<file path="config.mk">
export PLATFORM = ihp-sg13g2
export DESIGN_NAME = store_w_align_flat
export DESIGN_NICKNAME = d
export VERILOG_FILES = /design/src/rtl/store_w_align_if.sv /design/src/rtl/store_w_align.sv /design/src/flat_wrapper.sv
export SDC_FILE = /design/constraint.sdc
export NUM_CORES = 2
export LEC_CHECK = 0
export ABC_CLOCK_PERIOD_IN_PS = 7500
export BUFFER_PORTS_ARGS = -buffer_cell sg13g2_buf_2
export CORE_MARGIN = 25
export CORE_UTILIZATION = 48
export CTS_CLUSTER_SIZE = 6
export DETAILED_ROUTE_END_ITERATION = 7
export HOLD_SLACK_MARGIN = 0.03
export PLACE_DENSITY = 0.67
export RECOVER_POWER = 50
export SLEW_MARGIN = 20
export SYNTH_ARGS = -nofsm -noshare
export SYNTH_HDL_FRONTEND = slang
export SYNTH_SLANG_ARGS = --single-unit
</file>
<file path="constraint.sdc">
create_clock -name clk_i -period 7.5 [get_ports clk_i]
set_input_delay 0 -clock clk_i [delete_from_list [all_inputs] [get_ports clk_i]]
set_output_delay 0 -clock clk_i [all_outputs]
set_load 0.05 [all_outputs]
</file>
<file path="src/rtl/store_w_align_if.sv">
`default_nettype none
// ============================================================================
//  Module  : store_w_align_if
//  Brief   : Descriptor, packed-stream and AXI W bundle for store_w_align.
//  Rev     : 1.0  initial release
// ============================================================================
interface store_w_align_if #(
    parameter int AXI_DATA_WIDTH = 128,
    parameter int LEN_WIDTH      = 12
);
    localparam int c_nb = AXI_DATA_WIDTH / 8;
    localparam int c_ow = $clog2(c_nb);

    logic                      txn_valid_i;
    logic                      txn_ready_o;
    logic [c_ow-1:0]           txn_off_i;
    logic [LEN_WIDTH-1:0]      txn_nbytes_m1_i;
    logic                      in_valid_i;
    logic                      in_ready_o;
    logic [AXI_DATA_WIDTH-1:0] in_data_i;
    logic [c_nb-1:0]           in_mask_i;
    logic                      w_valid_o;
    logic                      w_ready_i;
    logic [AXI_DATA_WIDTH-1:0] w_data_o;
    logic [c_nb-1:0]           w_strb_o;
    logic                      w_last_o;
    logic                      idle_o;

    modport slave (
        input  txn_valid_i, txn_off_i, txn_nbytes_m1_i,
        input  in_valid_i, in_data_i, in_mask_i, w_ready_i,
        output txn_ready_o, in_ready_o, w_valid_o, w_data_o, w_strb_o, w_last_o, idle_o
    );

    modport master (
        output txn_valid_i, txn_off_i, txn_nbytes_m1_i,
        output in_valid_i, in_data_i, in_mask_i, w_ready_i,
        input  txn_ready_o, in_ready_o, w_valid_o, w_data_o, w_strb_o, w_last_o, idle_o
    );
endinterface
`default_nettype wire

</file>
<file path="src/rtl/store_w_align.sv">
`default_nettype none
// ============================================================================
//  Module  : store_w_align
//  Brief   : Realigns a packed store byte stream to per-transaction bus offsets
//            and emits AXI W beats with merged mask strobes and wlast.
//  Rev     : 1.0  initial release
// ============================================================================
module store_w_align #(
    parameter int AXI_DATA_WIDTH = 128,
    parameter int TXN_DEPTH      = 4,
    parameter int LEN_WIDTH      = 12
) (
    input logic            clk_i,
    input logic            rst_i,
    store_w_align_if.slave bus
);
    localparam int c_nb = AXI_DATA_WIDTH / 8;
    localparam int c_ow = $clog2(c_nb);
    localparam int c_kw = LEN_WIDTH - c_ow + 1;
    localparam int c_pw = $clog2(TXN_DEPTH);
    localparam int c_cw = c_pw + 1;

    logic [c_ow-1:0]      fifo_off_q [TXN_DEPTH];
    logic [LEN_WIDTH-1:0] fifo_len_q [TXN_DEPTH];
    logic [c_pw-1:0]      wr_ptr_q, rd_ptr_q;
    logic [c_cw-1:0]      count_q, count_d;

    logic                 act_q;
    logic [c_ow-1:0]      off_q, lim_q;
    logic [c_kw-1:0]      k_q, nin_q, nout_q;

    logic [AXI_DATA_WIDTH-1:0] res_data_q;
    logic [c_nb-1:0]           res_vld_q;

    logic                      out_valid_q, out_last_q;
    logic [AXI_DATA_WIDTH-1:0] out_data_q;
    logic [c_nb-1:0]           out_strb_q;

    logic                        w_full, w_push, w_can, w_data_beat, w_last_in;
    logic                        w_load, w_retire, w_load_act;
    logic [c_kw-1:0]             w_k_inc, w_sel_nin, w_sel_nout;
    logic [c_pw-1:0]             w_sel_idx;
    logic [c_ow-1:0]             w_sel_off;
    logic [LEN_WIDTH-1:0]        w_sel_len;
    logic [LEN_WIDTH:0]          w_sel_sum;
    logic [c_nb-1:0]             w_cur_vld, w_al_vld;
    logic [c_ow:0]               w_shamt;
    logic [2*AXI_DATA_WIDTH-1:0] w_cat_data;
    logic [2*c_nb-1:0]           w_cat_vld;
    logic [AXI_DATA_WIDTH-1:0]   w_al_data, w_out_data;

    assign w_full      = (count_q == c_cw'(TXN_DEPTH));
    assign w_push      = bus.txn_valid_i && !w_full;
    assign w_can       = !out_valid_q || bus.w_ready_i;
    assign w_data_beat = (k_q < nin_q);
    assign w_last_in   = (k_q == nin_q - c_kw'(1));
    assign w_k_inc     = k_q + c_kw'(1);
    assign w_load      = w_can && act_q && (!w_data_beat || bus.in_valid_i);
    assign w_retire    = w_load && (w_k_inc == nout_q);

    // While retiring, the head is the finishing descriptor, so the successor sits one slot further.
    assign w_load_act  = (!act_q && (count_q != '0)) || (w_retire && (count_q > c_cw'(1)));
    assign w_sel_idx   = act_q ? (rd_ptr_q + c_pw'(1)) : rd_ptr_q;
    assign w_sel_off   = fifo_off_q[w_sel_idx];
    assign w_sel_len   = fifo_len_q[w_sel_idx];
    assign w_sel_sum   = {1'b0, w_sel_len} + (LEN_WIDTH+1)'(w_sel_off);
    assign w_sel_nin   = c_kw'(w_sel_len >> c_ow) + c_kw'(1);
    assign w_sel_nout  = c_kw'(w_sel_sum >> c_ow) + c_kw'(1);

    always_comb begin
        count_d = count_q;
        if (w_push && !w_retire) begin
            count_d = count_q + c_cw'(1);
        end else if (!w_push && w_retire) begin
            count_d = count_q - c_cw'(1);
        end
    end

    // Output byte j is byte (B - off + j) of {current beat, previous beat}.
    assign w_shamt    = (c_ow+1)'(c_nb) - {1'b0, off_q};
    assign w_cat_data = {bus.in_data_i, res_data_q};
    assign w_cat_vld  = {w_cur_vld, res_vld_q};
    assign w_al_data  = AXI_DATA_WIDTH'(w_cat_data >> {w_shamt, 3'b000});
    assign w_al_vld   = c_nb'(w_cat_vld >> w_shamt);

    for (genvar gi = 0; gi < c_nb; gi++) begin : g_byte
        assign w_cur_vld[gi] = w_data_beat && bus.in_mask_i[gi] &&
                               (!w_last_in || (c_ow'(gi) <= lim_q));
        assign w_out_data[8*gi +: 8] = w_al_vld[gi] ? w_al_data[8*gi +: 8] : 8'h00;
    end

    always_ff @(posedge clk_i) begin
        if (w_push) begin
            fifo_off_q[wr_ptr_q] <= bus.txn_off_i;
            fifo_len_q[wr_ptr_q] <= bus.txn_nbytes_m1_i;
        end
    end

    always_ff @(posedge clk_i or posedge rst_i) begin
        if (rst_i) begin
            wr_ptr_q    <= '0;
            rd_ptr_q    <= '0;
            count_q     <= '0;
            act_q       <= 1'b0;
            off_q       <= '0;
            lim_q       <= '0;
            k_q         <= '0;
            nin_q       <= '0;
            nout_q      <= '0;
            res_data_q  <= '0;
            res_vld_q   <= '0;
            out_valid_q <= 1'b0;
            out_last_q  <= 1'b0;
            out_data_q  <= '0;
            out_strb_q  <= '0;
        end else begin
            count_q <= count_d;
            if (w_push) begin
                wr_ptr_q <= wr_ptr_q + c_pw'(1);
            end
            if (w_retire) begin
                rd_ptr_q <= rd_ptr_q + c_pw'(1);
            end

            if (w_load_act) begin
                act_q  <= 1'b1;
                off_q  <= w_sel_off;
                lim_q  <= w_sel_len[c_ow-1:0];
                k_q    <= '0;
                nin_q  <= w_sel_nin;
                nout_q <= w_sel_nout;
            end else if (w_retire) begin
                act_q  <= 1'b0;
            end else if (w_load) begin
                k_q    <= w_k_inc;
            end

            if (w_load_act) begin
                res_data_q <= '0;
                res_vld_q  <= '0;
            end else if (w_load) begin
                res_data_q <= bus.in_data_i;
                res_vld_q  <= w_cur_vld;
            end

            if (w_load) begin
                out_valid_q <= 1'b1;
                out_data_q  <= w_out_data;
                out_strb_q  <= w_al_vld;
                out_last_q  <= (w_k_inc == nout_q);
            end else if (bus.w_ready_i) begin
                out_valid_q <= 1'b0;
            end
        end
    end

    assign bus.txn_ready_o = !w_full;
    assign bus.in_ready_o  = act_q && w_data_beat && w_can;
    assign bus.w_valid_o   = out_valid_q;
    assign bus.w_data_o    = out_data_q;
    assign bus.w_strb_o    = out_strb_q;
    assign bus.w_last_o    = out_last_q;
    assign bus.idle_o      = (count_q == '0) && !act_q && !out_valid_q;

endmodule
`default_nettype wire

</file>
<file path="src/flat_wrapper.sv">
// flat-port wrapper written by rule: the top's interface ports become plain ports
module store_w_align_flat 
#(
    parameter int AXI_DATA_WIDTH = 128,
    parameter int TXN_DEPTH      = 4,
    parameter int LEN_WIDTH      = 12
)
  (clk_i, rst_i, bus_txn_valid_i, bus_txn_off_i, bus_txn_nbytes_m1_i, bus_in_valid_i, bus_in_data_i, bus_in_mask_i, bus_w_ready_i, bus_txn_ready_o, bus_in_ready_o, bus_w_valid_o, bus_w_data_o, bus_w_strb_o, bus_w_last_o, bus_idle_o);
  store_w_align_if #(.AXI_DATA_WIDTH(AXI_DATA_WIDTH), .LEN_WIDTH(LEN_WIDTH)) bus_i ();
  input logic clk_i;
  input logic rst_i;
  input wire logic [$bits(bus_i.txn_valid_i)-1:0] bus_txn_valid_i;
  input wire logic [$bits(bus_i.txn_off_i)-1:0] bus_txn_off_i;
  input wire logic [$bits(bus_i.txn_nbytes_m1_i)-1:0] bus_txn_nbytes_m1_i;
  input wire logic [$bits(bus_i.in_valid_i)-1:0] bus_in_valid_i;
  input wire logic [$bits(bus_i.in_data_i)-1:0] bus_in_data_i;
  input wire logic [$bits(bus_i.in_mask_i)-1:0] bus_in_mask_i;
  input wire logic [$bits(bus_i.w_ready_i)-1:0] bus_w_ready_i;
  output wire logic [$bits(bus_i.txn_ready_o)-1:0] bus_txn_ready_o;
  output wire logic [$bits(bus_i.in_ready_o)-1:0] bus_in_ready_o;
  output wire logic [$bits(bus_i.w_valid_o)-1:0] bus_w_valid_o;
  output wire logic [$bits(bus_i.w_data_o)-1:0] bus_w_data_o;
  output wire logic [$bits(bus_i.w_strb_o)-1:0] bus_w_strb_o;
  output wire logic [$bits(bus_i.w_last_o)-1:0] bus_w_last_o;
  output wire logic [$bits(bus_i.idle_o)-1:0] bus_idle_o;
  assign bus_i.txn_valid_i = bus_txn_valid_i;
  assign bus_i.txn_off_i = bus_txn_off_i;
  assign bus_i.txn_nbytes_m1_i = bus_txn_nbytes_m1_i;
  assign bus_i.in_valid_i = bus_in_valid_i;
  assign bus_i.in_data_i = bus_in_data_i;
  assign bus_i.in_mask_i = bus_in_mask_i;
  assign bus_i.w_ready_i = bus_w_ready_i;
  assign bus_txn_ready_o = bus_i.txn_ready_o;
  assign bus_in_ready_o = bus_i.in_ready_o;
  assign bus_w_valid_o = bus_i.w_valid_o;
  assign bus_w_data_o = bus_i.w_data_o;
  assign bus_w_strb_o = bus_i.w_strb_o;
  assign bus_w_last_o = bus_i.w_last_o;
  assign bus_idle_o = bus_i.idle_o;
  store_w_align #(.AXI_DATA_WIDTH(AXI_DATA_WIDTH), .TXN_DEPTH(TXN_DEPTH), .LEN_WIDTH(LEN_WIDTH)) u_core (.clk_i(clk_i), .rst_i(rst_i), .bus(bus_i));
endmodule
</file>
# Word-level counts from Yosys, hierarchy flattened

Memory sizes are Yosys's and may differ from the RTL's.
Cells that the tools add are included.

Input bits: 165
Word-level logic and storage cells: 157
Output and inout port bits: 149
Flip-flop bits (word level): 333
Bits in writable memories: 64
Memories kept: 2

Reduce and logical (&&, ||, !) cells: 75
$lt $le $gt $ge: 17
Equality and inequality tests: 4
Multiplexer cells: 32
Add/sub/neg operators: 10
Shift-type cells: 2

Memory list:

| name              | depth | bits a word | rd ports | clocked after Yosys merged registers in | wr ports | line                | text |
|---|---|---|---|---|---|---|---|
| u_core.fifo_len_q | 4     | 12          | 1        | 0                                       | 1        | store_w_align.sv:24 | `logic [LEN_WIDTH-1:0] fifo_len_q [TXN_DEPTH];` |
| u_core.fifo_off_q | 4     | 4           | 1        | 0                                       | 1        | store_w_align.sv:23 | `logic [c_ow-1:0] fifo_off_q [TXN_DEPTH];` |

Operators by type and width:

| operator                                                      | count |
|---|---|
| 2-to-1 mux 128 bit                                            | 2 |
| right shift 256 x 8 -> 128 bit                                | 1 |
| 2-to-1 mux 8 bit                                              | 16 |
| logical AND 1 bit                                             | 43 |
| less-or-equal comparator 4 bit, first input constant          | 8 |
| 2-to-1 mux 16 bit                                             | 2 |
| right shift 32 x 5 -> 16 bit                                  | 1 |
| 2-to-1 mux 9 bit                                              | 3 |
| adder 9 x 1 -> 9 bit, second input constant                   | 2 |
| equality test 9 bit                                           | 2 |
| logical OR 1 bit                                              | 18 |
| less-or-equal comparator 3 x 4 -> 1 bit, first input constant | 4 |
| adder 12 x 4 -> 13 bit                                        | 1 |
| adder 8 x 1 -> 9 bit, second input constant                   | 1 |
| less-than comparator 9 bit                                    | 1 |
| subtractor 9 x 1 -> 9 bit, second input constant              | 1 |
| less-or-equal comparator 2 x 4 -> 1 bit, first input constant | 2 |
| nonzero test 2 bit                                            | 4 |
| zero test 1 bit                                               | 7 |
| 2-to-1 mux 1 bit                                              | 6 |
| 2-to-1 mux 3 bit                                              | 2 |
| subtractor 5 x 4 -> 5 bit, first input constant               | 1 |
| adder 2 x 1 -> 2 bit, second input constant                   | 2 |
| less-or-equal comparator 1 x 4 -> 1 bit, first input constant | 1 |
| 9 further kinds                                               | 9 |

# Depth between registers and ports, before layout

Word-level depth: 9
Gate-level depth with buffers: 18
Depth with buffers taken out: 10

# Least setup slack after synthesis

Ideal clock, no wire load.

Kind: flip-flop to flip-flop
From: register u_core.k_q[5]
To: register u_core.out_strb_q[13] (netlist: u_core.bus.w_strb_o[13])
Arrival: 1.869 ns
Setup time: 0.124 ns
Period minus slack after synthesis: 1.992 ns
Buffers on the path: 4
Stages on the path, launching flop included: 15
Slack: 5.508 ns
Required time: 7.376 ns
Path through: dfrbpq_1 > buf_16 > xnor2_1 > mux2_1 > mux2_1 > buf_8 > or4_1 > or2_1 > buf_4 > a221oi_1 > nand3_1 > a221oi_1 > nor2b_2 > buf_8 > a21oi_1

Word-level cells in the longest chain between the ends: 5
Elaborated cells on any way between the ends: 53
Classes of those cells: order compare (1); eq/ne (1); shift (1); reduce/logical (50)

Ends and longest elaborated chain:

| element                                                                            | line                 | text |
|---|---|---|
| start, declared                                                                    | store_w_align.sv:30  | `logic [c_kw-1:0] k_q, nin_q, nout_q;` |
| start signal, assigned                                                             | store_w_align.sv:135 | `k_q <= w_k_inc;` |
| parallel branches: the longest is 5 deep, another holds less-than comparator 9 bit | -                    |  |
| end signal, assigned                                                               | store_w_align.sv:149 | `out_strb_q <= w_al_vld;` |
| end, declared                                                                      | store_w_align.sv:37  | `logic [c_nb-1:0] out_strb_q;` |

Several ways; the timed one is not identified.
A chain may end at the register's enable or synchronous reset.

# Worst setup path in the final report

From: register u_core.k_q[0]
To: register u_core.res_data_q[25]

Word-level cells in the longest chain between the ends: 8
Elaborated cells on any way between the ends: 11
Classes of those cells: add/sub (1); order compare (1); eq/ne (1); mux (1); reduce/logical (7)

Ends and longest elaborated chain:

| element                                                                      | line                 | text |
|---|---|---|
| parallel branches: the longest is 8 deep, another holds adder 9 x 1 -> 9 bit | -                    |  |
| end signal, assigned                                                         | store_w_align.sv:142 | `res_data_q <= bus.in_data_i;` |
| end, declared                                                                | store_w_align.sv:32  | `logic [AXI_DATA_WIDTH-1:0] res_data_q;` |

Several ways; the timed one is not identified.

==> qor.yml <==
synth_seq_cells: 388
gr-total-overflow: 0
hold_viol_final: 0
peakVddDrop_v: 0.00253
crit_required_ns: 7.70
grt_max_degree: 17
placed_cells_incl_taps: 3864
clkPwrFrac: 0.352
ys.warnings.count: 1
cts_root_buffer: "buf_16"
syn2layout_area_growth_pct: 15.6
cp-start-kind: "flip-flop"
cellLeakagePower_nw: 3460
rsz0062_at_grt: "no"
rows: 88
fillCellCount: 6186
cts_tree: "done"
min_period_ns: 3.68
path_delay_family: "buffers and inverters"
cp_common_cell: "buf_1"
final.period_utilization: 0.490
slew_viol_final: 0
crit_start: "u_core.k_q[0]"
reg2reg_slack_ns: 3.82
insertion_delay_ns: 0.36
cts_buffers: 82
cp_cell_sequence: "nand3_1 > nor2_2 > and4_1 > xnor2_1 > nand3b_1 > a221oi_1 > nand2_2 > o21ai_1 > buf_1 > buf_1 > buf_1 > buf_1 > buf_1 > buf_1 > a21oi_1"
setup_violations: 0
drtPass1Iterations: 5
grt_pass1_wl_mm: 238
nets: 4264
synth_area_per_cell_um2: 15.4
hold_class: "input pin to flip-flop"
p_per_area_nw_per_um2: 120
critPathMaxFanout: 8
tightest_slew_ns: 0.634
crit_cells: 15
syn-cell-area_um2: 54500
place.gp.congestion: 0.636
dp_hpwl_mm: 141
antenna_found_initial: 6
yosysSeqAreaShare: 0.349
cts_sinks: 388
seq_power_share: 0.466
max_stage_delay_ns: 0.40
instances_no_fill: 4113
p_int_w: 0.00575
drt-initial-drc-count: 3201
r2r_cells: 15
postCtsResizedCells: 0
htreeDepth: 4
timing.rr.start: "u_core.k_q[0]"
cp.buffers_inverters: 6
initial_utilization: 0.487
critical_path_class: "flip-flop to flip-flop"
outcome: "finished, violations left"
grt_use_total: 0.144
pin_count: 314
route.detailed.drc: 0
antenna_left: 0
slowest_stage: "a221oi_1"
drv_cap: 0
synth.distinct_cells: 37
post_drt_wl_per_cell_um: 41.4
crit_end: "u_core.res_data_q[25]"
design.die.area_um2: 150000
p_comb_frac: 0.182
tap_cells: 0
port_buffers: 313
grt_pass1_vias: 28381
clock_path_buffers: 3
synthCells: 3527
vias_per_cell: 7.36
switching_power_w: 0.00183
skew_ns: 0.0383
worstReg2RegEnd: "u_core.res_data_q[25]"
drv_fanout: 1
num_antenna_cells: 0
route.vias.total: 30286
swShare: 0.241
fp.dieH_um: 387
endpoint_kind: "flip-flop"
failed_checks: "fanout limit"
arrival_ns: 3.88
drive_above_1_share: 0.0693
relSlewSlack: 0.747
core_um2: 112000
fp.dieW_um: 387
finalWirelength_mm: 170
setup-tns-final_ns: 0
clk_pin_slew_worst_paths_ns: 0.02
max_freq_mhz: 272
-- power by group through the flow --
stage          Sequential [W]  Clock (W)  Combinational, W
2_1_floorplan         0.00361          0          0.000906
3_3_place_gp          0.00354          0           0.00131
3_5_place_dp          0.00354          0           0.00133
4_1_cts               0.00353    0.00267           0.00139
5_1_grt               0.00356    0.00276           0.00148
6_report              0.00353    0.00267           0.00138
-- Yosys cell counts, drive strengths merged --
cell	instances	area, µm²
a21o	33	419
a21oi	398	3630
a221oi	47	682
a22oi	70	759
and2	61	553
and3	5	63.5
and4	10	145
buf	483	4630
dfrbpq	388	19000
inv	167	909
mux2	236	4280
mux4	193	7350
nand2	471	3430
nand2b	44	399
nand3	68	617
nand3b	9	114
nand4	22	240
nor2	355	2610
nor2b	25	234
nor3	72	653
nor4	23	305
o21ai	266	2410
or2	26	236
or3	9	114
or4	4	58.1
tiehi	1	7.26
xnor2	29	421
xor2	12	174
-- worst min-delay path: cells and delay by family --
kind            cells  cell delay (ns)
compound gates      2             0.12
buf+inv             2             0.11
simple gates        2             0.16
-- metal layers --
metal	up-vias	wire, µm	track usage
Metal1	13799	-	-
Metal2	14484	79400	0.356
Metal3	1928	68100	0.204
Metal4	75	22000	0.0324
Metal5	-	751	0.000866
-- repair_timing --
item,CTS,global route
setup endpoints to repair,0,0
hold endpoints to repair,207,0
hold buffers,151,0
setup buffers,0,0
-- flip-flops by register name, summed over array words and instances (netlist names), 4 cells and up --
register             flops
u_core.res_data_q      120
u_core.res_vld_q        15
u_core.bus.w_strb_o     16
u_core.bus.w_data_o    128
u_core.k_q               9
u_core.lim_q             4
u_core.nin_q             9
u_core.nout_q            9
u_core.off_q             4
u_core.fifo_len_q       48
u_core.fifo_off_q       16
-- layout by cell type, fill, tap and decap left out, drive strengths merged, types with 22 or more instances in the layout --
cell | netlist | layout
a21o | 33 | 33
nand2b | 44 | 44
nand4 | 22 | 22
o21ai | 266 | 266
a21oi | 398 | 398
xnor2 | 29 | 29
a22oi | 70 | 70
and2 | 61 | 61
nand2 | 471 | 471
buf | 483 | 854
nor2b | 25 | 25
inv | 167 | 168
mux4 | 193 | 193
nand3 | 68 | 68
mux2 | 236 | 236
nor2 | 355 | 355
nor4 | 23 | 23
nor3 | 72 | 72
or2 | 26 | 26
dfrbpq | 388 | 388
tiehi | 1 | 64
a221oi | 47 | 47
dlygate4sd3 | 0 | 151
-- cell families (layout without fill, tap and decap cells) --
kind of cell | after synthesis | after routing | share of synthesized area
flops | 388 | 388 | 0.349
other cells | 1 | 64 | 0.000133
mux | 429 | 429 | 0.214
xor+xnor | 41 | 41 | 0.0109
compound gates | 814 | 814 | 0.145
simple gates | 1204 | 1204 | 0.179
buf+inv | 650 | 1173 | 0.102
-- final cells by class --
class | count | area (µm²) | share of cell area
multi-input combinational | 2488 | 29900 | 0.475
timing repair buffer | 908 | 8260 | 0.131
inverter | 167 | 909 | 0.0144
tie | 64 | 464 | 0.00738
clock inverter | 1 | 7.26 | 0.000115
sequential | 388 | 19000 | 0.302
clock buffer | 97 | 4400 | 0.0699
-- worst min-delay path by stage --
| stage | startpoint | to | cells after the start |
|---|---|---|---|
| after floorplan | bus_in_data_i[122] | u_core.res_data_q[122] | 2 |
| after global placement | bus_in_data_i[114] | u_core.res_data_q[114] | 3 |
| after detailed placement | bus_in_data_i[126] | u_core.res_data_q[126] | 3 |
| after CTS | bus_in_mask_i[3] | u_core.res_vld_q[3] | 6 |
| after global routing | bus_in_data_i[42] | u_core.res_data_q[42] | 4 |
| final | bus_in_mask_i[3] | u_core.res_vld_q[3] | 6 |
-- stage by stage --
step / hold WS, ns / total power (W) / setup WS [ns] / instance area [µm²] / utilization
after floorplan: 0.101 / 0.00451 / 1.83 / 54900 / -
after detailed placement: 0.193 / 0.00487 / 3.87 / 56300 / 0.504
after global routing: 0.0485 / 0.00780 / 3.54 / 63000 / 0.563
after CTS: 0.0326 / 0.00759 / 3.85 / 63200 / 0.566
final: 0.108 / 0.00758 / 3.82 / 63000 / 0.563
after global placement: 0.192 / 0.00485 / 4.04 / 56300 / 0.504
Note: power is estimated with default switching activity, not from simulation.
